<file path="src/rtl/instr_adr_seq_pkg.sv">
`default_nettype none
// ============================================================================
//  Module      : instr_adr_seq_pkg
//  Description : Shared types and constants for the instruction address
//                sequencer and its redirect selector.
//  Revision    : 1.0 - initial release
// ============================================================================
package instr_adr_seq_pkg;

    localparam int c_word_length = 32;
    localparam int c_instr_bytes = 4;

    typedef enum logic [1:0] {
        S_RESET = 2'd0,
        S_RUN   = 2'd1,
        S_HALT  = 2'd2
    } state_t;

    typedef enum logic [1:0] {
        SRC_NONE = 2'd0,
        SRC_FD   = 2'd1,
        SRC_OF   = 2'd2,
        SRC_EX   = 2'd3
    } src_t;

endpackage
`default_nettype wire

</file>
<file path="src/rtl/instr_adr_sel.sv">
`default_nettype none
// ============================================================================
//  Module      : instr_adr_sel
//  Description : Combinational fixed-priority (EX > OF > FD) redirect mux
//                returning the winner, its aligned target and flush bits.
//  Revision    : 1.0 - initial release
// ============================================================================
module instr_adr_sel
    import instr_adr_seq_pkg::*;
#(
    parameter int WORD_LENGTH = c_word_length
) (
    input  logic                   i_fd_redirect,
    input  logic [WORD_LENGTH-1:0] i_fd_pstate0,
    input  logic [WORD_LENGTH-1:0] i_fd_pstate1,
    input  logic                   i_of_redirect,
    input  logic [WORD_LENGTH-1:0] i_of_pstate0,
    input  logic [WORD_LENGTH-1:0] i_of_pstate1,
    input  logic                   i_ex_redirect,
    input  logic [WORD_LENGTH-1:0] i_ex_pstate0,
    input  logic [WORD_LENGTH-1:0] i_ex_pstate1,
    output src_t                   o_src,
    output logic [WORD_LENGTH-1:0] o_target0,
    output logic [WORD_LENGTH-1:0] o_target1,
    output logic                   o_flush_fd,
    output logic                   o_flush_of
);

    always_comb begin
        o_src      = SRC_NONE;
        o_target0  = '0;
        o_target1  = '0;
        o_flush_fd = 1'b0;
        o_flush_of = 1'b0;
        if (i_ex_redirect) begin
            o_src      = SRC_EX;
            o_target0  = i_ex_pstate0;
            o_target1  = i_ex_pstate1;
            o_flush_fd = 1'b1;
            o_flush_of = 1'b1;
        end else if (i_of_redirect) begin
            o_src      = SRC_OF;
            o_target0  = i_of_pstate0;
            o_target1  = i_of_pstate1;
            o_flush_fd = 1'b1;
        end else if (i_fd_redirect) begin
            o_src      = SRC_FD;
            o_target0  = i_fd_pstate0;
            o_target1  = i_fd_pstate1;
        end
        // Instruction offsets are word aligned; drop any stray low bits.
        o_target1[1:0] = 2'b00;
    end

endmodule
`default_nettype wire

</file>
<file path="src/rtl/instr_adr_seq.sv">
`default_nettype none
// ============================================================================
//  Module      : instr_adr_seq
//  Description : Next-instruction-address sequencer owning pstate0/pstate1,
//                with prioritised redirects, flushes, halt and event count.
//  Revision    : 1.0 - initial release
// ============================================================================
module instr_adr_seq
    import instr_adr_seq_pkg::*;
#(
    parameter int                     WORD_LENGTH   = c_word_length,
    parameter logic [WORD_LENGTH-1:0] RESET_PSTATE0 = '0,
    parameter logic [WORD_LENGTH-1:0] RESET_PSTATE1 = '0,
    parameter int                     INSTR_BYTES   = c_instr_bytes,
    parameter int                     CNT_WIDTH     = 16
) (
    input  logic                   clk,
    input  logic                   rst,
    input  logic                   inHalt,
    input  logic                   inFdReady,
    input  logic                   inFdRedirect,
    input  logic [WORD_LENGTH-1:0] inFdPstate0,
    input  logic [WORD_LENGTH-1:0] inFdPstate1,
    input  logic                   inOfRedirect,
    input  logic [WORD_LENGTH-1:0] inOfPstate0,
    input  logic [WORD_LENGTH-1:0] inOfPstate1,
    input  logic                   inExRedirect,
    input  logic [WORD_LENGTH-1:0] inExPstate0,
    input  logic [WORD_LENGTH-1:0] inExPstate1,
    output logic                   outValid,
    output logic [WORD_LENGTH-1:0] outPstate0,
    output logic [WORD_LENGTH-1:0] outPstate1,
    output logic                   outFlushFd,
    output logic                   outFlushOf,
    output logic                   outHalted,
    output logic [CNT_WIDTH-1:0]   outRedirectCnt
);

    state_t                 r_state, w_state_nxt;
    logic [WORD_LENGTH-1:0] r_pc0, r_pc1, w_pc0_nxt, w_pc1_nxt;
    logic [CNT_WIDTH-1:0]   r_cnt, w_cnt_nxt;

    src_t                   w_src;
    logic [WORD_LENGTH-1:0] w_tgt0, w_tgt1;
    logic                   w_sel_flush_fd, w_sel_flush_of;
    logic                   w_any, w_active, w_transfer;
    logic                   w_valid, w_halted, w_flush_fd, w_flush_of;

    instr_adr_sel #(
        .WORD_LENGTH (WORD_LENGTH)
    ) u_sel (
        .i_fd_redirect (inFdRedirect),
        .i_fd_pstate0  (inFdPstate0),
        .i_fd_pstate1  (inFdPstate1),
        .i_of_redirect (inOfRedirect),
        .i_of_pstate0  (inOfPstate0),
        .i_of_pstate1  (inOfPstate1),
        .i_ex_redirect (inExRedirect),
        .i_ex_pstate0  (inExPstate0),
        .i_ex_pstate1  (inExPstate1),
        .o_src         (w_src),
        .o_target0     (w_tgt0),
        .o_target1     (w_tgt1),
        .o_flush_fd    (w_sel_flush_fd),
        .o_flush_of    (w_sel_flush_of)
    );

    assign w_any    = (w_src != SRC_NONE);
    assign w_active = (r_state == S_RUN) || (r_state == S_HALT);

    always_comb begin
        w_state_nxt = r_state;
        w_pc0_nxt   = r_pc0;
        w_pc1_nxt   = r_pc1;
        w_cnt_nxt   = r_cnt;
        w_valid     = 1'b0;
        w_halted    = 1'b0;
        w_flush_fd  = 1'b0;
        w_flush_of  = 1'b0;
        w_transfer  = 1'b0;

        case (r_state)
            S_RESET: w_state_nxt = S_RUN;
            S_RUN: begin
                w_valid = ~w_any;
                if (inHalt) w_state_nxt = S_HALT;
            end
            S_HALT: begin
                w_halted = 1'b1;
                if (!inHalt) w_state_nxt = S_RUN;
            end
            default: w_state_nxt = S_RESET;
        endcase

        w_transfer = (r_state == S_RUN) && w_valid && inFdReady;

        if (w_active) begin
            w_flush_fd = w_sel_flush_fd;
            w_flush_of = w_sel_flush_of;
            if (w_any) begin
                w_pc0_nxt = w_tgt0;
                w_pc1_nxt = w_tgt1;
                if (r_cnt != '1) w_cnt_nxt = r_cnt + CNT_WIDTH'(1);
            end else if (w_transfer) begin
                w_pc1_nxt = r_pc1 + WORD_LENGTH'(INSTR_BYTES);
            end
        end

        // Reset squashes every control output in the cycle it is asserted.
        if (rst) begin
            w_valid    = 1'b0;
            w_halted   = 1'b0;
            w_flush_fd = 1'b0;
            w_flush_of = 1'b0;
        end
    end

    always_ff @(posedge clk) begin
        if (rst) begin
            r_state <= S_RESET;
            r_pc0   <= RESET_PSTATE0;
            r_pc1   <= RESET_PSTATE1;
            r_cnt   <= '0;
        end else begin
            r_state <= w_state_nxt;
            r_pc0   <= w_pc0_nxt;
            r_pc1   <= w_pc1_nxt;
            r_cnt   <= w_cnt_nxt;
        end
    end

    assign outValid       = w_valid;
    assign outHalted      = w_halted;
    assign outFlushFd     = w_flush_fd;
    assign outFlushOf     = w_flush_of;
    assign outPstate0     = r_pc0;
    assign outPstate1     = r_pc1;
    assign outRedirectCnt = r_cnt;

endmodule
`default_nettype wire

</file>
<file path="config.mk">
export PLATFORM = ihp-sg13g2
export DESIGN_NAME = instr_adr_seq
export DESIGN_NICKNAME = d
export VERILOG_FILES = /design/src/rtl/instr_adr_seq_pkg.sv /design/src/rtl/instr_adr_sel.sv /design/src/rtl/instr_adr_seq.sv
export SDC_FILE = /design/constraint.sdc
export NUM_CORES = 1
export LEC_CHECK = 0
export BUFFER_PORTS_ARGS = -buffer_cell sg13g2_buf_2
export CAP_MARGIN = 10
export CELL_PAD_IN_SITES_DETAIL_PLACEMENT = 0
export CELL_PAD_IN_SITES_GLOBAL_PLACEMENT = 1
export CORE_ASPECT_RATIO = 1.2
export CORE_MARGIN = 22
export CORE_UTILIZATION = 37
export CTS_CLUSTER_SIZE = 4
export DETAILED_ROUTE_END_ITERATION = 10
export PLACE_DENSITY = 0.81
export REMOVE_ABC_BUFFERS = 1
export SLEW_MARGIN = 20
export SYNTH_ARGS = -nofsm -noshare
export SYNTH_HDL_FRONTEND = slang
export SYNTH_SLANG_ARGS = --single-unit
export TNS_END_PERCENT = 5
</file>
<file path="constraint.sdc">
create_clock -name clk -period 2.2 [get_ports clk]
set_clock_uncertainty 0.1 [all_clocks]
set_input_delay 0.66 -clock clk [delete_from_list [all_inputs] [get_ports clk]]
set_output_delay 0.66 -clock clk [all_outputs]
set_load 0.01 [all_outputs]
</file>
<file path="ihp-sg13g2_excerpts/config.mk">
# Excerpt of ihp-sg13g2/config.mk
# The design's config.mk overrides what is set with ?=.
export DONT_USE_CELLS += \
sg13g2_lgcp_1 \
sg13g2_sighold \
sg13g2_slgcp_1 \
sg13g2_dfrbp_2
export CORE_MARGIN ?= 17.5
export PLACE_DENSITY ?= 0.65
export MIN_ROUTING_LAYER    ?= Metal2
export MAX_ROUTING_LAYER    ?= Metal5
</file>
<file path="ihp-sg13g2_excerpts/tech.lef">
# Excerpt of ihp-sg13g2/lef/sg13g2_tech.lef
LAYER Metal1
  TYPE ROUTING ;
  DIRECTION HORIZONTAL ;
  PITCH 0.42 ;
  WIDTH 0.16 ;
END Metal1
LAYER Metal2
  TYPE ROUTING ;
  DIRECTION VERTICAL ;
  PITCH 0.48 ;
  WIDTH 0.20 ;
END Metal2
LAYER Metal3
  TYPE ROUTING ;
  DIRECTION HORIZONTAL ;
  PITCH 0.42 ;
  WIDTH 0.20 ;
END Metal3
LAYER Metal4
  TYPE ROUTING ;
  DIRECTION VERTICAL ;
  PITCH 0.48 ;
  WIDTH 0.20 ;
END Metal4
LAYER Metal5
  TYPE ROUTING ;
  DIRECTION HORIZONTAL ;
  PITCH 0.42 ;
  WIDTH 0.20 ;
END Metal5
# Excerpt of ihp-sg13g2/lef/sg13g2_stdcell.lef
SITE CoreSite
  CLASS CORE ;
  SIZE 0.48 BY 3.78 ;
END CoreSite
</file>
<file path="ihp-sg13g2_excerpts/setRC.tcl">
# Excerpt of ihp-sg13g2/setRC.tcl
# kohm/um and pF/um, for estimates until the routed wires are extracted.
set_layer_rc -layer Metal2 -resistance 2.53519E-03 -capacitance 1.69121E-04
set_layer_rc -layer Metal3 -resistance 1.54329E-03 -capacitance 1.82832E-04
set_layer_rc -layer Metal4 -resistance 6.31424E-04 -capacitance 1.66454E-04
set_layer_rc -layer Metal5 -resistance 6.84051E-04 -capacitance 8.57431E-05
set_wire_rc -signal -resistance 2.07259E-03 -capacitance 1.73072E-04
set_wire_rc -clock -resistance 2.48603E-03 -capacitance 1.44812E-04
</file>
<file path="ihp-sg13g2_excerpts/cells.lib">
/* Excerpt of the cell library that the flow read, with its values unchanged. It holds, for a
   selection of cell families, the type with the most total area after synthesis of the first run.
   Some cells of the worst setup path after layout of the first run are included. Delay tables are
   given for some arcs of that path. Other cells, attributes and tables are omitted. */
/* ihp-sg13g2/lib/sg13g2_stdcell_typ_1p20V_25C.lib */
library (sg13g2_stdcell_typ_1p20V_25C) {
  delay_model : table_lookup;
  capacitive_load_unit (1,pf);
  leakage_power_unit : "1pW";
  time_unit : "1ns";
  voltage_unit : "1V";
  nom_temperature : 25;
  nom_voltage : 1.2;
  operating_conditions (sg13g2_stdcell_typ_1p20V_25C) {
    process : 1;
    temperature : 25;
    voltage : 1.2;
  }
  lu_table_template (TIMING_DELAY_7x7ds1) {
    variable_1 : input_net_transition;
    variable_2 : total_output_net_capacitance;
  }
  cell (sg13g2_a21oi_1) {
    area : 9.072;
    cell_leakage_power : 114.477;
    pin (Y) {
      direction : "output";
      function : "!((A1*A2)+B1)";
      max_capacitance : 0.3;
    }
    pin (A1) {
      direction : "input";
      capacitance : 0.00301392;
      rise_capacitance : 0.00298592;
      fall_capacitance : 0.00304192;
    }
    pin (A2) {
      direction : "input";
      capacitance : 0.00304949;
      rise_capacitance : 0.00309582;
      fall_capacitance : 0.00300316;
    }
    pin (B1) {
      direction : "input";
      capacitance : 0.00287829;
      rise_capacitance : 0.0029488;
      fall_capacitance : 0.00280779;
    }
  }
  cell (sg13g2_and2_1) {
    area : 9.072;
    pin (X) {
      direction : "output";
      function : "(A*B)";
      max_capacitance : 0.3;
      timing () {
        related_pin : "B";
        timing_sense : positive_unate;
        timing_type : combinational;
        cell_rise (TIMING_DELAY_7x7ds1) {
          index_1 ("0.0186, 0.0966, 0.174, 0.3294, 0.6408, 1.263, 2.5074");
          index_2 ("0.001, 0.0234, 0.039, 0.0648, 0.108, 0.18, 0.3");
          values ( \
            "0.0708644, 0.139707, 0.183297, 0.254913, 0.374553, 0.573992, 0.906072", \
            "0.101782, 0.171414, 0.21506, 0.286705, 0.406499, 0.60576, 0.938076", \
            "0.12286, 0.19369, 0.237393, 0.309169, 0.428788, 0.628273, 0.960245", \
            "0.153264, 0.226618, 0.270243, 0.341977, 0.461873, 0.661303, 0.993491", \
            "0.194895, 0.275986, 0.319144, 0.390797, 0.510158, 0.709518, 1.04161", \
            "0.249501, 0.343695, 0.388548, 0.460117, 0.57928, 0.778562, 1.11102", \
            "0.321032, 0.436225, 0.485923, 0.559083, 0.679413, 0.879465, 1.2122" \
          );
        }
      }
    }
    pin (A) {
      direction : "input";
      capacitance : 0.00254256;
      rise_capacitance : 0.00254437;
      fall_capacitance : 0.00254074;
    }
    pin (B) {
      direction : "input";
      capacitance : 0.00253612;
      rise_capacitance : 0.0025895;
      fall_capacitance : 0.00248274;
    }
  }
  cell (sg13g2_buf_1) {
    area : 7.2576;
    cell_leakage_power : 110.317;
    pin (X) {
      direction : "output";
      function : "A";
      max_capacitance : 0.3;
    }
    pin (A) {
      direction : "input";
      capacitance : 0.00226339;
      rise_capacitance : 0.00229273;
      fall_capacitance : 0.00223405;
    }
  }
  cell (sg13g2_dfrbpq_1) {
    area : 48.9888;
    cell_leakage_power : 510.516;
    pin (Q) {
      direction : "output";
      function : "IQ";
      max_capacitance : 0.3;
    }
    pin (CLK) {
      direction : "input";
      capacitance : 0.00276968;
      rise_capacitance : 0.00296935;
      fall_capacitance : 0.00253673;
    }
    pin (D) {
      direction : "input";
      capacitance : 0.00141962;
      rise_capacitance : 0.00140953;
      fall_capacitance : 0.00142972;
    }
    pin (RESET_B) {
      direction : "input";
      capacitance : 0.00508666;
      rise_capacitance : 0.00509659;
      fall_capacitance : 0.00507838;
    }
    ff (IQ,IQN) {
      clear : "RESET_B'";
      clocked_on : "CLK";
      next_state : "D";
    }
  }
  cell (sg13g2_nor3_1) {
    area : 9.072;
    cell_leakage_power : 95.0841;
    pin (Y) {
      direction : "output";
      function : "!(A+B+C)";
      max_capacitance : 0.3;
    }
    pin (A) {
      direction : "input";
      capacitance : 0.00301098;
      rise_capacitance : 0.00297013;
      fall_capacitance : 0.00305182;
    }
    pin (B) {
      direction : "input";
      capacitance : 0.00302226;
      rise_capacitance : 0.00301265;
      fall_capacitance : 0.00303188;
    }
    pin (C) {
      direction : "input";
      capacitance : 0.00289876;
      rise_capacitance : 0.00297618;
      fall_capacitance : 0.00282134;
    }
  }
  cell (sg13g2_o21ai_1) {
    area : 9.072;
    cell_leakage_power : 126.64;
    pin (Y) {
      direction : "output";
      function : "!((A1+A2)*B1)";
      max_capacitance : 0.3;
    }
    pin (A1) {
      direction : "input";
      capacitance : 0.00337155;
      rise_capacitance : 0.00346418;
      fall_capacitance : 0.00327892;
    }
    pin (A2) {
      direction : "input";
      capacitance : 0.0033406;
      rise_capacitance : 0.00352754;
      fall_capacitance : 0.00315366;
    }
    pin (B1) {
      direction : "input";
      capacitance : 0.00320963;
      rise_capacitance : 0.00329962;
      fall_capacitance : 0.00311964;
    }
  }
  cell (sg13g2_or3_1) {
    area : 12.7008;
    pin (X) {
      direction : "output";
      function : "(A+B+C)";
      max_capacitance : 0.3;
      timing () {
        related_pin : "B";
        timing_sense : positive_unate;
        timing_type : combinational;
        cell_fall (TIMING_DELAY_7x7ds1) {
          index_1 ("0.0186, 0.0966, 0.174, 0.3294, 0.6408, 1.263, 2.5074");
          index_2 ("0.001, 0.0234, 0.039, 0.0648, 0.108, 0.18, 0.3");
          values ( \
            "0.128107, 0.203094, 0.240933, 0.300179, 0.396809, 0.556906, 0.823261", \
            "0.156272, 0.231527, 0.269774, 0.328907, 0.425563, 0.585704, 0.852069", \
            "0.177169, 0.254006, 0.292505, 0.351961, 0.448708, 0.608977, 0.87564", \
            "0.209146, 0.28931, 0.328312, 0.388304, 0.485781, 0.645965, 0.91237", \
            "0.253286, 0.340232, 0.380473, 0.440705, 0.538595, 0.699444, 0.966367", \
            "0.31122, 0.411361, 0.453286, 0.516435, 0.613602, 0.774322, 1.04102", \
            "0.38955, 0.50993, 0.557556, 0.623937, 0.725409, 0.886033, 1.15326" \
          );
        }
      }
    }
    pin (A) {
      direction : "input";
      capacitance : 0.00259423;
      rise_capacitance : 0.00260481;
      fall_capacitance : 0.00258366;
    }
    pin (B) {
      direction : "input";
      capacitance : 0.00252763;
      rise_capacitance : 0.00256438;
      fall_capacitance : 0.00249088;
    }
    pin (C) {
      direction : "input";
      capacitance : 0.00240308;
      rise_capacitance : 0.00249939;
      fall_capacitance : 0.00230678;
    }
  }
}
</file>
After elaboration in Yosys (flattened, before gate mapping)
Index checks and enable logic that the tools add are counted.
Storage, ports and cells
  bits in latches: 0
  output and inout port bits: 84
  bits in writable memories: 0
  flip-flop bits (word level): 82
  ROM bits: 0
  memories: 0
  bits of input ports: 199
Operators by class
  magnitude comparators: 0
  $mul: 0
  equal/unequal tests: 5
  reductions and logical operators: 10
  bitwise operators: 1
  divide/modulo/power cells: 0
  shift operators: 0
  add/subtract/negate cells: 2
  multiplexer cells: 25
Operators by type and width (count)
  $mux 32: 8
  $add 32x3->32 const B: 1
  $add 16x1->16 const B: 1
  $ne 16x16->1 const B: 1
  $mux 1: 12
  $mux 2: 4
  $pmux 2 s3: 1
  $reduce_and 2->1: 3
  $ne 2x2->1 const B: 2
  $reduce_bool 2->1: 2
  $reduce_and 3->1: 1
  $eq 2x1->1 const B: 1
  $eq 2x2->1 const B: 1
  $logic_and 1x1->1: 2
  $logic_not 2->1: 1
  $logic_or 1x1->1: 1
  $not 1->1: 1

Logic depth before layout (Yosys ltp)
Gate-level depths: netlist of the first run.
  word-level depth: 10
  depth in mapped cells: 9
  gate-level depth less buffers: 5

Cells and area by module
A second synthesis of the first run with hierarchy kept.
Unflattened totals
  cell total of the unflattened synthesis: 835
  area, all modules: 11542.3 sq um
Modules (own cells, without submodules)
  instr_adr_seq: times used 1, area each 8244.3 sq um, cells an instance 544
  instr_adr_sel: times used 1, area each 3298.0 sq um, cells an instance 291

Worst setup path after synthesis of the first run
No wires, ideal clock.
  path kind: input port to output port
  from: in inOfRedirect
  to: out outValid
  data required time: 1.440 ns
  arrival time: 1.340 ns
  stages on the path: 6
  setup slack: 0.100 ns
  path through: buf_8 -> or3_1 -> buf_2 -> buf_2 -> nor2_1 -> and2_1
Between the ends
  longest elaborated chain between the ends: 6
Ends and longest elaborated chain
  start, declared: RTL line instr_adr_seq.sv:24  | input logic inOfRedirect,
  $mux 2: RTL line instr_adr_sel.sv:41  | end else if (i_of_redirect) begin
  $mux 2: RTL line instr_adr_sel.sv:35  | if (i_ex_redirect) begin
  $reduce_bool 2->1: RTL line instr_adr_seq.sv:68  | assign w_any = (w_src != SRC_NONE);
  $not 1->1: RTL line instr_adr_seq.sv:85  | w_valid = ~w_any;
  $mux 1: RTL line instr_adr_seq.sv:82  | case (r_state)
  $mux 1: RTL line instr_adr_seq.sv:110  | if (rst) begin
  end, declared: RTL line instr_adr_seq.sv:30  | output logic outValid,
No other way between the ends.

Final worst setup path of the first run
Ends and elaborated chain as after synthesis.

Cells and area after synthesis of the first run, for the excerpt's cell types
Instances and area
  dfrbpq_1: count 80, area of all instances 3919.1 sq um
  a21oi_1: count 74, area of all instances 671.3 sq um
  o21ai_1: count 73, area of all instances 662.3 sq um
  nor3_1: count 53, area of all instances 480.8 sq um
  buf_1: count 52, area of all instances 377.4 sq um
  and2_1: count 14, area of all instances 127.0 sq um
  or3_1: count 5, area of all instances 63.5 sq um
  types not in the excerpt (27): count 366, area of all instances 3752.5 sq um
  all cells: count 717, area of all instances 10053.9 sq um

Worst setup path after layout of the first run, arc by arc
Extracted parasitics: loads include the wires, and delays are computed at the effective capacitance, not at the whole load.
Start of the path
  path kind: input port to output port
  input arrival: 0.6600 ns
Arc by arc
  buf_2: arc A to X, edge in and out fall to fall, input wire delay 0.0000 ns, slew at the input 0.0001 ns, fanout 8, load 0.0558 pF, arc delay 0.1230 ns, output arrival 0.7830 ns
  or3_1: arc B to X, edge in and out fall to fall, input wire delay 0.0020 ns, slew at the input 0.0940 ns, fanout 2, load 0.0066 pF, arc delay 0.1742 ns, output arrival 0.9592 ns
  nor2_1: arc B to Y, edge in and out fall to rise, input wire delay 0.0001 ns, slew at the input 0.0438 ns, fanout 2, load 0.0066 pF, arc delay 0.0770 ns, output arrival 1.0363 ns
  and2_1: arc B to X, edge in and out rise to rise, input wire delay 0.0001 ns, slew at the input 0.0740 ns, fanout 1, load 0.0125 pF, arc delay 0.1285 ns, output arrival 1.1649 ns
  buf_2: arc A to X, edge in and out rise to rise, input wire delay 0.0003 ns, slew at the input 0.0662 ns, fanout 1, load 0.0146 pF, arc delay 0.0999 ns, output arrival 1.2650 ns
End of the path
  arrival time: 1.2653 ns
  data required time: 1.4400 ns
  setup slack: 0.1747 ns

==> results.tsv, run 1 <==
metric	value	unit
p_per_area	311	nW/um^2
final_antenna_net_count	0	
ys_warn_count	1	
slew_headroom	85.5	%
ctsLongestPathBuffers	2	
end_kind	output pin	
path_class	in2out	
die_y	225	um
via_per_inst	5.71	
fin_util	52.4	%
period_minus_slack	2.03	ns
p_total	0.00436	W
h-tree-depth	4	
core_area	26700	sq um
power.switching	0.000880	W
peakVddDrop	0.00648	V
syn_area_per_cell	14.0	sq um
maxSlewViolCount	0	
rsz0062_at_grt	false	
cts_setup_buffers	0	
setup_viol	0	
hold_class	reg2reg	
root_buffer	buf_8	
synthTopCellsByArea	dfrbpq_1 (39%), a21oi_1 (6.7%), o21ai_1 (6.6%), a221oi_1 (5.5%), nor3_1 (4.8%)	
synth_area	10100	sq um
area_growth	39.2	%
worst_ep_required_time	1.44	ns
critical_path_arrival	1.27	ns
tightest_slew	0.365	ns
drt_iter0_drc	285	
placed_area	13200	sq um
synth_cells	717	
drv_fanout	1	
diodes	0	
wire_per_inst	27.6	um
critPathLaunchType	input pin	
io_buffers	274	
fin_area	14000	sq um
grt-ovfl-total	0	
nFillCells	1664	
hold_violations	0	
timing.fmax	494	MHz
vias	6370	
min_from	outPstate0[29]	
grt_pass1_wl	46.3	mm
post_cts_resized	0	
die_x	194	um
synth_seq_area_share	39.0	%
fin_nets	1317	
synth_area_leader_cell	dfrbpq_1	
drcViolationCount	0	
row_count	47	
crit_path_max_fanout	8	
numClockSinks	80	
clk_pin_slew	0.03	ns
grt_pass1_vias	6673	
timing.final.crit_share	92.1	%
place.gp.congestion	0.612	
leakagePower	855	nW
violations	max-fanout violations	
cts_hold_buf	0	
nWellTaps	0	
dp_hpwl	25.9	mm
insertion_delay	0.29	ns
clkPwrFrac	35.9	%
ios	283	
grt_max_degree	17	
combPwrFrac	14.4	%
grt_antenna_before_repair	0	
pre_cts_slack	0.0747	ns
cts_made_buffers	17	
synth_seq_cells	80	
wl	30.8	mm
worst_slack	0.175	ns
drv_cap	0	
ys_types	34	
intPower	0.00347	W
dominantRegCellSynth	dfrbpq_1	
synth.top_cell.area_share	39.0	%
switching_share	20.2	%
seqPwrFrac	49.6	%
drive_gt1_share	28.6	%
outcome	finished, violations left	
dr.pass1.iters	4	
worstReg2RegStart	outPstate1[9]	
initial_core_util	37.7	%
cts_tree	done	
dieArea	43700	sq um
gr-usage-all-layers	9.35	%
startpoint	inOfRedirect	
==> kinds of logic after synthesis <==
group                     synth area share [%]
and+or+nand+nor                           28.2
AOI/OAI and AO/OA                         23.6
buffers and inverters                     7.53
DFF                                       39.0
xor gates and xnor gates                 0.866
muxes                                    0.722
other                                    0.144
==> layout make-up <==
cell class                      count  area, sq um  share of cell area [%]
Tie cell                           82          595                    4.25
Timing Repair Buffer              376         3290                    23.5
Clock buffer                       17          749                    5.36
Inverter                           14         76.2                   0.545
Sequential cell                    80         3920                    28.0
Multi-Input combinational cell    547         5370                    38.3
==> power groups by stage <==
stage	clock network [W]	registers, W	logic, W
after floorplan	0	0.00218	0.000242
after global placement	0	0.00218	0.000627
after detailed placement	0	0.00218	0.000629
after CTS	0.00159	0.00216	0.000633
after global routing	0.00165	0.00217	0.000705
final	0.00157	0.00216	0.000628
==> registers in the layout, indices dropped and copies added (netlist names) <==
register	cells
outPstate0	32
outPstate1	30
outRedirectCnt	16
r_state	2
==> cells in the mapped netlist (2+ instances only) <==
cell and instances:
and4_1 8, nor3_2 3, and2_1 14, nor3_1 53, nor4_2 5, dfrbpq_1 80, nand2b_1 3, nor2_1 61
nand4_1 15, or4_1 2, or4_2 2, buf_4 3, nand3_1 21, o21ai_1 73, a21oi_1 74, a221oi_1 38
mux2_1 4, buf_2 13, nand3b_1 2, nand2_1 52, or3_1 5, nor4_1 10, a21o_1 5, or2_1 3
xnor2_1 2, nor2b_1 44, a22oi_1 39, xor2_1 4, buf_8 6, and3_1 5, inv_1 14, buf_1 52
==> cell usage in the layout, fill, tap and decap left out, drive strengths merged, types with 8 or more instances in the layout <==
cell,instances
buf,393
dfrbpq,80
tiehi,80
a21oi,74
o21ai,73
nor2,61
nor3,56
nand2,52
nor2b,44
a22oi,39
a221oi,38
nand3,21
nand4,15
nor4,15
inv,14
and2,14
and4,8
==> worst paths after layout <==
check,endpoint,slack (ns),cells after the start
min,outPstate0[29],0.20,2
min reg2reg,outPstate0[29],0.20,2
max reg2reg,outPstate1[23],0.47,6
max,outValid,0.17,5
==> per-stage QoR <==
step / hold WS (ns) / setup TNS, ns / cells
4_1_cts: 0.206 / 0 / 1116
5_1_grt: 0.219 / 0 / 1116
3_3_place_gp: 0.193 / 0 / 1099
3_5_place_dp: 0.197 / 0 / 1099
2_1_floorplan: 0.207 / -30.94 / 723
6_report: 0.202 / 0 / 1116
==> layer usage <==
metal | share of wire (%) | track usage, % | wire [um] | vias up
Metal1 | - | - | - | 3402
Metal2 | 51 | 22.8 | 15600 | 2856
Metal3 | 46 | 15.2 | 14200 | 112
Metal4 | 3.4 | 0.305 | 1060 | 0
Metal5 | 0 | 0 | 0 | -
==> critical path, cell delays in order <==
cell and delay [ns]:
buf_2 0.12, or3_1 0.17, nor2_1 0.08, and2_1 0.13, buf_2 0.10
No activity file was read; power rests on OpenSTA's default activity.
==> run 2: changes to the inputs <==
--- a/config.mk
+++ b/config.mk
@@ -14,6 +14,7 @@
 export CORE_UTILIZATION = 37
 export CTS_CLUSTER_SIZE = 4
 export DETAILED_ROUTE_END_ITERATION = 10
+export MAX_ROUTING_LAYER = Metal4
 export PLACE_DENSITY = 0.81
 export REMOVE_ABC_BUFFERS = 1
 export SLEW_MARGIN = 20
==> run 2 against run 1 <==
Compared with the run above:
- the run still ends with max-fanout violations unresolved
- fmax is 0.17% higher
- global-route usage is 3.7 points higher
- via count stayed put
- flip-flop and latch count stayed put
- core utilization stayed put
- combinational power hardly changed
- hold slack hardly changed
- first-iteration DRC count is 7.4% higher
- wire length is 0.31% higher
- total power hardly changed
- register-to-register slack better by 0.03 ns
- sequential share of layout area stayed put
- critical path type unchanged
==> results.tsv, run 2 (same netlist as run 1, synthesis figures left out) <==
metric	value	unit	change
top_layer	Metal4		
final_common_cell	buf_2		
drv_cap	0		unchanged
nWellTaps	0		unchanged
combPwrFrac	14.5	%	about the same
dp_hpwl	25.9	mm	unchanged
core_area	26700	sq um	unchanged
grt_antenna_before_repair	0		unchanged
timing.final.crit_share	91.9	%	-0.16 points
p_total	0.00436	W	about the same
clk_pin_slew	0.03	ns	about the same
cts_made_buffers	17		unchanged
via_per_inst	5.71		unchanged
area_growth	39.2	%	unchanged
period_minus_slack	2.02	ns	-0.00343 ns
pre_cts_slack	0.0747	ns	unchanged
peakVddDrop	0.00645	V	-0.37%
p_per_area	311	nW/um^2	about the same
drt_iter0_drc	306		+7.4%
hold_end	outPstate0[29]		
crit_path_max_fanout	8		unchanged
placed_area	13200	sq um	unchanged
place.gp.congestion	0.771		+26%
dpl.cell_count	1099		unchanged
h-tree-depth	4		unchanged
slew_headroom	86.0	%	+0.57 points
power.switching	0.000881	W	+0.16%
worst_ep_required_time	1.44	ns	about the same
diodes	0		unchanged
timing.fmax	495	MHz	+0.17%
grt_max_degree	17		unchanged
die_y	225	um	unchanged
critical_path_arrival	1.26	ns	about the same
largest_register_ffs	32		unchanged
tightest_slew	0.350	ns	-0.0144 ns
fin_cells	1116		unchanged
drive_gt1_share	28.6	%	unchanged
maxSlewViolCount	0		unchanged
fin_nets	1317		unchanged
hold_class	reg2reg		
dr.pass1.iters	4		unchanged
cts_tree	done		
row_count	47		unchanged
worst_slack	0.178	ns	+0.00343 ns
intPower	0.00347	W	unchanged
hold_violations	0		unchanged
clkPwrFrac	35.9	%	about the same
drv_fanout	1		unchanged
ctsLongestPathBuffers	2		unchanged
wl_metal3	14.2	mm	+0.21%
drcViolationCount	0		unchanged
worstReg2RegStart	outPstate1[9]		
end_kind	output pin		
outcome	finished, violations left		
dieArea	43700	sq um	unchanged
cts_hold_buf	0		unchanged
wire_per_inst	27.7	um	+0.31%
wl_metal4	1.11	mm	+4.4%
mostFrequentLayoutCells	buf_2 (290), buf_1 (84), dfrbpq_1 (80), tiehi (80), a21oi_1 (74)		
r2r_end	outPstate1[23]		
fin_util	52.4	%	unchanged
leakagePower	855	nW	unchanged
post_cts_resized	0		unchanged
wl	30.9	mm	+0.31%
root_buffer	buf_8		
path_class	in2out		
ios	283		unchanged
min_from	outPstate0[29]		
io_buffers	274		unchanged
ff2ff_setup_slack	0.50	ns	+0.03 ns
numClockSinks	80		unchanged
seqPwrFrac	49.6	%	about the same
rsz0062_at_grt	false		
gr-usage-all-layers	13.0	%	+3.7 points
switching_share	20.2	%	+0.025 points
hold_depth	2		unchanged
r2r_cells	6		unchanged
critPathLaunchType	input pin		
drt-metal2-wl	15.6	mm	+0.13%
vias	6370		unchanged
insertion_delay	0.29	ns	about the same
fin_area	14000	sq um	unchanged
grt_pass1_vias	6742		+1.0%
initial_core_util	37.7	%	unchanged
cts_setup_buffers	0		unchanged
final_antenna_net_count	0		unchanged
violations	max-fanout violations		
setup_viol	0		unchanged
grt_pass1_wl	46.4	mm	+0.16%
die_x	194	um	unchanged
grt-ovfl-total	0		unchanged
==> run 2: cell counts in the layout (fill, tap and decap cells not counted) <==
Identical to the previous run, type by type.
==> run 2: layout make-up <==
| cell class | count | area, sq um |
|---|---|---|
| clock buffer | 17 | 749 |
| fill | 1664 | 12700 |
| inverter | 14 | 76.2 |
| multi-input combinational | 547 | 5370 |
| sequential | 80 | 3920 |
| tie | 82 | 595 |
| timing repair buffer | 376 | 3290 |
==> run 2: layer usage <==
layer | up-vias | global-route usage [%]
Metal3 | 109 | 15.2
Metal1 | 3400 | -
Metal4 | 0 | 0.305
Metal5 | - | -
Metal2 | 2861 | 22.8
==> run 2: stage by stage <==
stage | TNS (ns) | hold WS [ns]
final | 0 | 0.202
after global routing | 0 | 0.219
after CTS | 0 | 0.206
after detailed placement | 0 | 0.197
after global placement | 0 | 0.193
after floorplan | -30.94 | 0.207
==> run 2: worst max-delay path by stage <==
stage	endpoint	cells after the start	from
after CTS	outValid	5	inOfRedirect
after detailed placement	outPstate1[15]	9	inOfRedirect
after global routing	outValid	5	inOfRedirect
final	outValid	5	inOfRedirect
after global placement	outPstate1[15]	9	inOfRedirect
after floorplan	outRedirectCnt[0]	4	inFdRedirect
==> run 2: worst max-delay path, cell delays in order <==
cell and delay, ns:
buf_2 0.12, or3_1 0.17, nor2_1 0.08, and2_1 0.13, buf_2 0.10
==> run 2: power by group through the flow <==
stage,clock [W],sequential (W),combinational (W)
after floorplan,0,0.00218,0.000242
after global placement,0,0.00218,0.000627
after detailed placement,0,0.00218,0.000629
after CTS,0.00159,0.00216,0.000633
after global routing,0.00165,0.00217,0.000705
final,0.00157,0.00216,0.000630
==> run 3: changes to the inputs <==
==> constraint.sdc (replaced) <==
create_clock -name clk -period 2.2 [get_ports clk]
set_clock_uncertainty 0.1 [all_clocks]
set_input_delay 0.11 -clock clk [delete_from_list [all_inputs] [get_ports clk]]
set_output_delay 0.11 -clock clk [all_outputs]
set_load 0.01 [all_outputs]
==> run 3 against run 2 <==
Compared with the run above:
- the flow still finishes with violations (max-fanout violations)
- sequential power barely moved
- critical path type is now reg2reg
- fmax rose by 20%
- count of clock-buffer cells in the layout did not move
- critical path depth rose by 1
- largest power group unchanged
- core utilization rose by 1.9 points
- register-to-register slack improved by 0.02 ns
- die area did not move
- non-clock buffer count rose by 27
- critical endpoint is now outPstate1[22]
==> results.tsv, run 3 (same netlist as run 1, synthesis figures left out) <==
metric	value	unit	change
die_y	225	um	unchanged
mostFrequentLayoutCells	buf_2 (276), buf_1 (88), dfrbpq_1 (80), tiehi (80), a21oi_1 (74)		
post_cts_resized	0		unchanged
period_minus_slack	1.68	ns	-0.338 ns
end_kind	flop		
rsz0062_at_grt	false		
outcome	finished, violations left		
hold_class	in2reg		
h-tree-depth	4		unchanged
drcViolationCount	0		unchanged
tns	0	ns	unchanged
nWellTaps	0		unchanged
timing.final.crit_share	76.6	%	-15 points
largest_register_ffs	32		unchanged
numClockSinks	80		unchanged
gr-usage-all-layers	13.2	%	+0.23 points
path_class	reg2reg		
cts_made_buffers	17		unchanged
maxSlewViolCount	0		unchanged
slew_headroom	83.8	%	-2.2 points
wl	31.7	mm	+2.4%
peakVddDrop	0.00916	V	+42%
critPathLaunchType	flop		
nFillCells	1571		-5.6%
r2r_cells	6		unchanged
core_area	26700	sq um	unchanged
dieArea	43700	sq um	unchanged
leakagePower	846	nW	-1.0%
final_common_cell	buf_2		
fin_util	54.3	%	+1.9 points
ios	283		unchanged
vias	6560		+3.0%
dr.pass1.iters	5		+1
io_buffers	274		unchanged
clk_pin_slew	0.03	ns	about the same
initial_core_util	37.7	%	unchanged
wire_per_inst	27.7	um	about the same
crit_path_max_fanout	8		unchanged
root_buffer	buf_8		
grt_pass1_vias	6656		-1.3%
multiInputGateArea	5370	sq um	unchanged
wl_metal3	14.0	mm	-1.6%
regArea	3920	sq um	unchanged
row_count	47		unchanged
fin_nets	1344		+2.1%
cts_tree	done		
diodes	0		unchanged
grt_pass1_wl	47.4	mm	+2.1%
tightest_slew	0.406	ns	+0.0554 ns
timing.fmax	594	MHz	+20%
setup_viol	0		unchanged
drt-metal2-wl	16.9	mm	+8.0%
die_x	194	um	unchanged
hold_depth	5		+3
critical_path_arrival	1.76	ns	+0.50 ns
drv_cap	0		unchanged
grt_antenna_before_repair	0		unchanged
p_per_area	302	nW/um^2	-2.9%
worst_ep_required_time	2.27	ns	+0.83 ns
via_per_inst	5.74		+0.55%
top_layer	Metal4		
violations	max-fanout violations		
drt_iter0_drc	284		-7.2%
grt_max_degree	17		unchanged
grt-ovfl-total	0		unchanged
area_growth	44.1	%	
final_antenna_net_count	0		unchanged
insertion_delay	0.29	ns	about the same
ctsLongestPathBuffers	2		unchanged
drive_gt1_share	26.7	%	-1.9 points
wl_metal4	822	um	-26%
dp_hpwl	25.8	mm	-0.62%
drv_fanout	1		unchanged
place.gp.congestion	0.770		-0.19%
hold_violations	0		unchanged
==> run 3: per-stage QoR <==
stage          std cells  total power [W]  hold slack, ns  worst slack (ns)  instance area, sq um
2_1_floorplan        723          0.00243          0.0627           -0.0663                  9960
3_3_place_gp        1089          0.00279           0.180             0.556                 13100
3_5_place_dp        1089          0.00280           0.182             0.536                 13100
4_1_cts             1143          0.00441         0.00220             0.510                 14500
5_1_grt             1143          0.00455          0.0139             0.386                 14500
6_report            1143          0.00438          0.0256             0.516                 14500
==> run 3: layout make-up <==
cell class | count | area share (%)
multi-input cells | 547 | 37.0
tie cells | 82 | 4.11
inverters | 14 | 0.526
flip-flops and latches | 80 | 27.0
repair buffers | 403 | 26.1
clock buffers | 17 | 5.17
==> run 3: where the power goes <==
group          internal, W  switching (W)
combinational     0.000316       0.000345
clock              0.00109       0.000472
sequential         0.00210      0.0000622
==> run 3: routing by layer <==
| layer | vias to the layer above | global-route usage (%) |
|---|---|---|
| Metal1 | 3455 | - |
| Metal5 | - | - |
| Metal4 | 0 | 0 |
| Metal2 | 2976 | 24.6 |
| Metal3 | 129 | 14.6 |
==> run 3: path summary, 6_finish.rpt <==
kind,from,end,slack (ns)
worst max register to register,outPstate1[14],outPstate1[22],0.52
worst max-delay path,outPstate1[14],outPstate1[22],0.52
worst min register to register,outPstate0[28],outPstate0[28],0.20
worst min-delay path,inFdPstate1[14],outPstate1[14],0.03
==> run 3: timing repair <==
action                                 CTS  global route
hold buffers                            37             0
endpoints found under the hold margin   38             0
setup buffers                            0             0
==> run 3: critical path, cell delays in order, from the launching register on <==
cell	delay [ns]
dfrbpq_1	0.22
nand3_1	0.25
nor4_2	0.42
buf_1	0.22
nand2_1	0.09
mux2_1	0.15
a21o_1	0.11
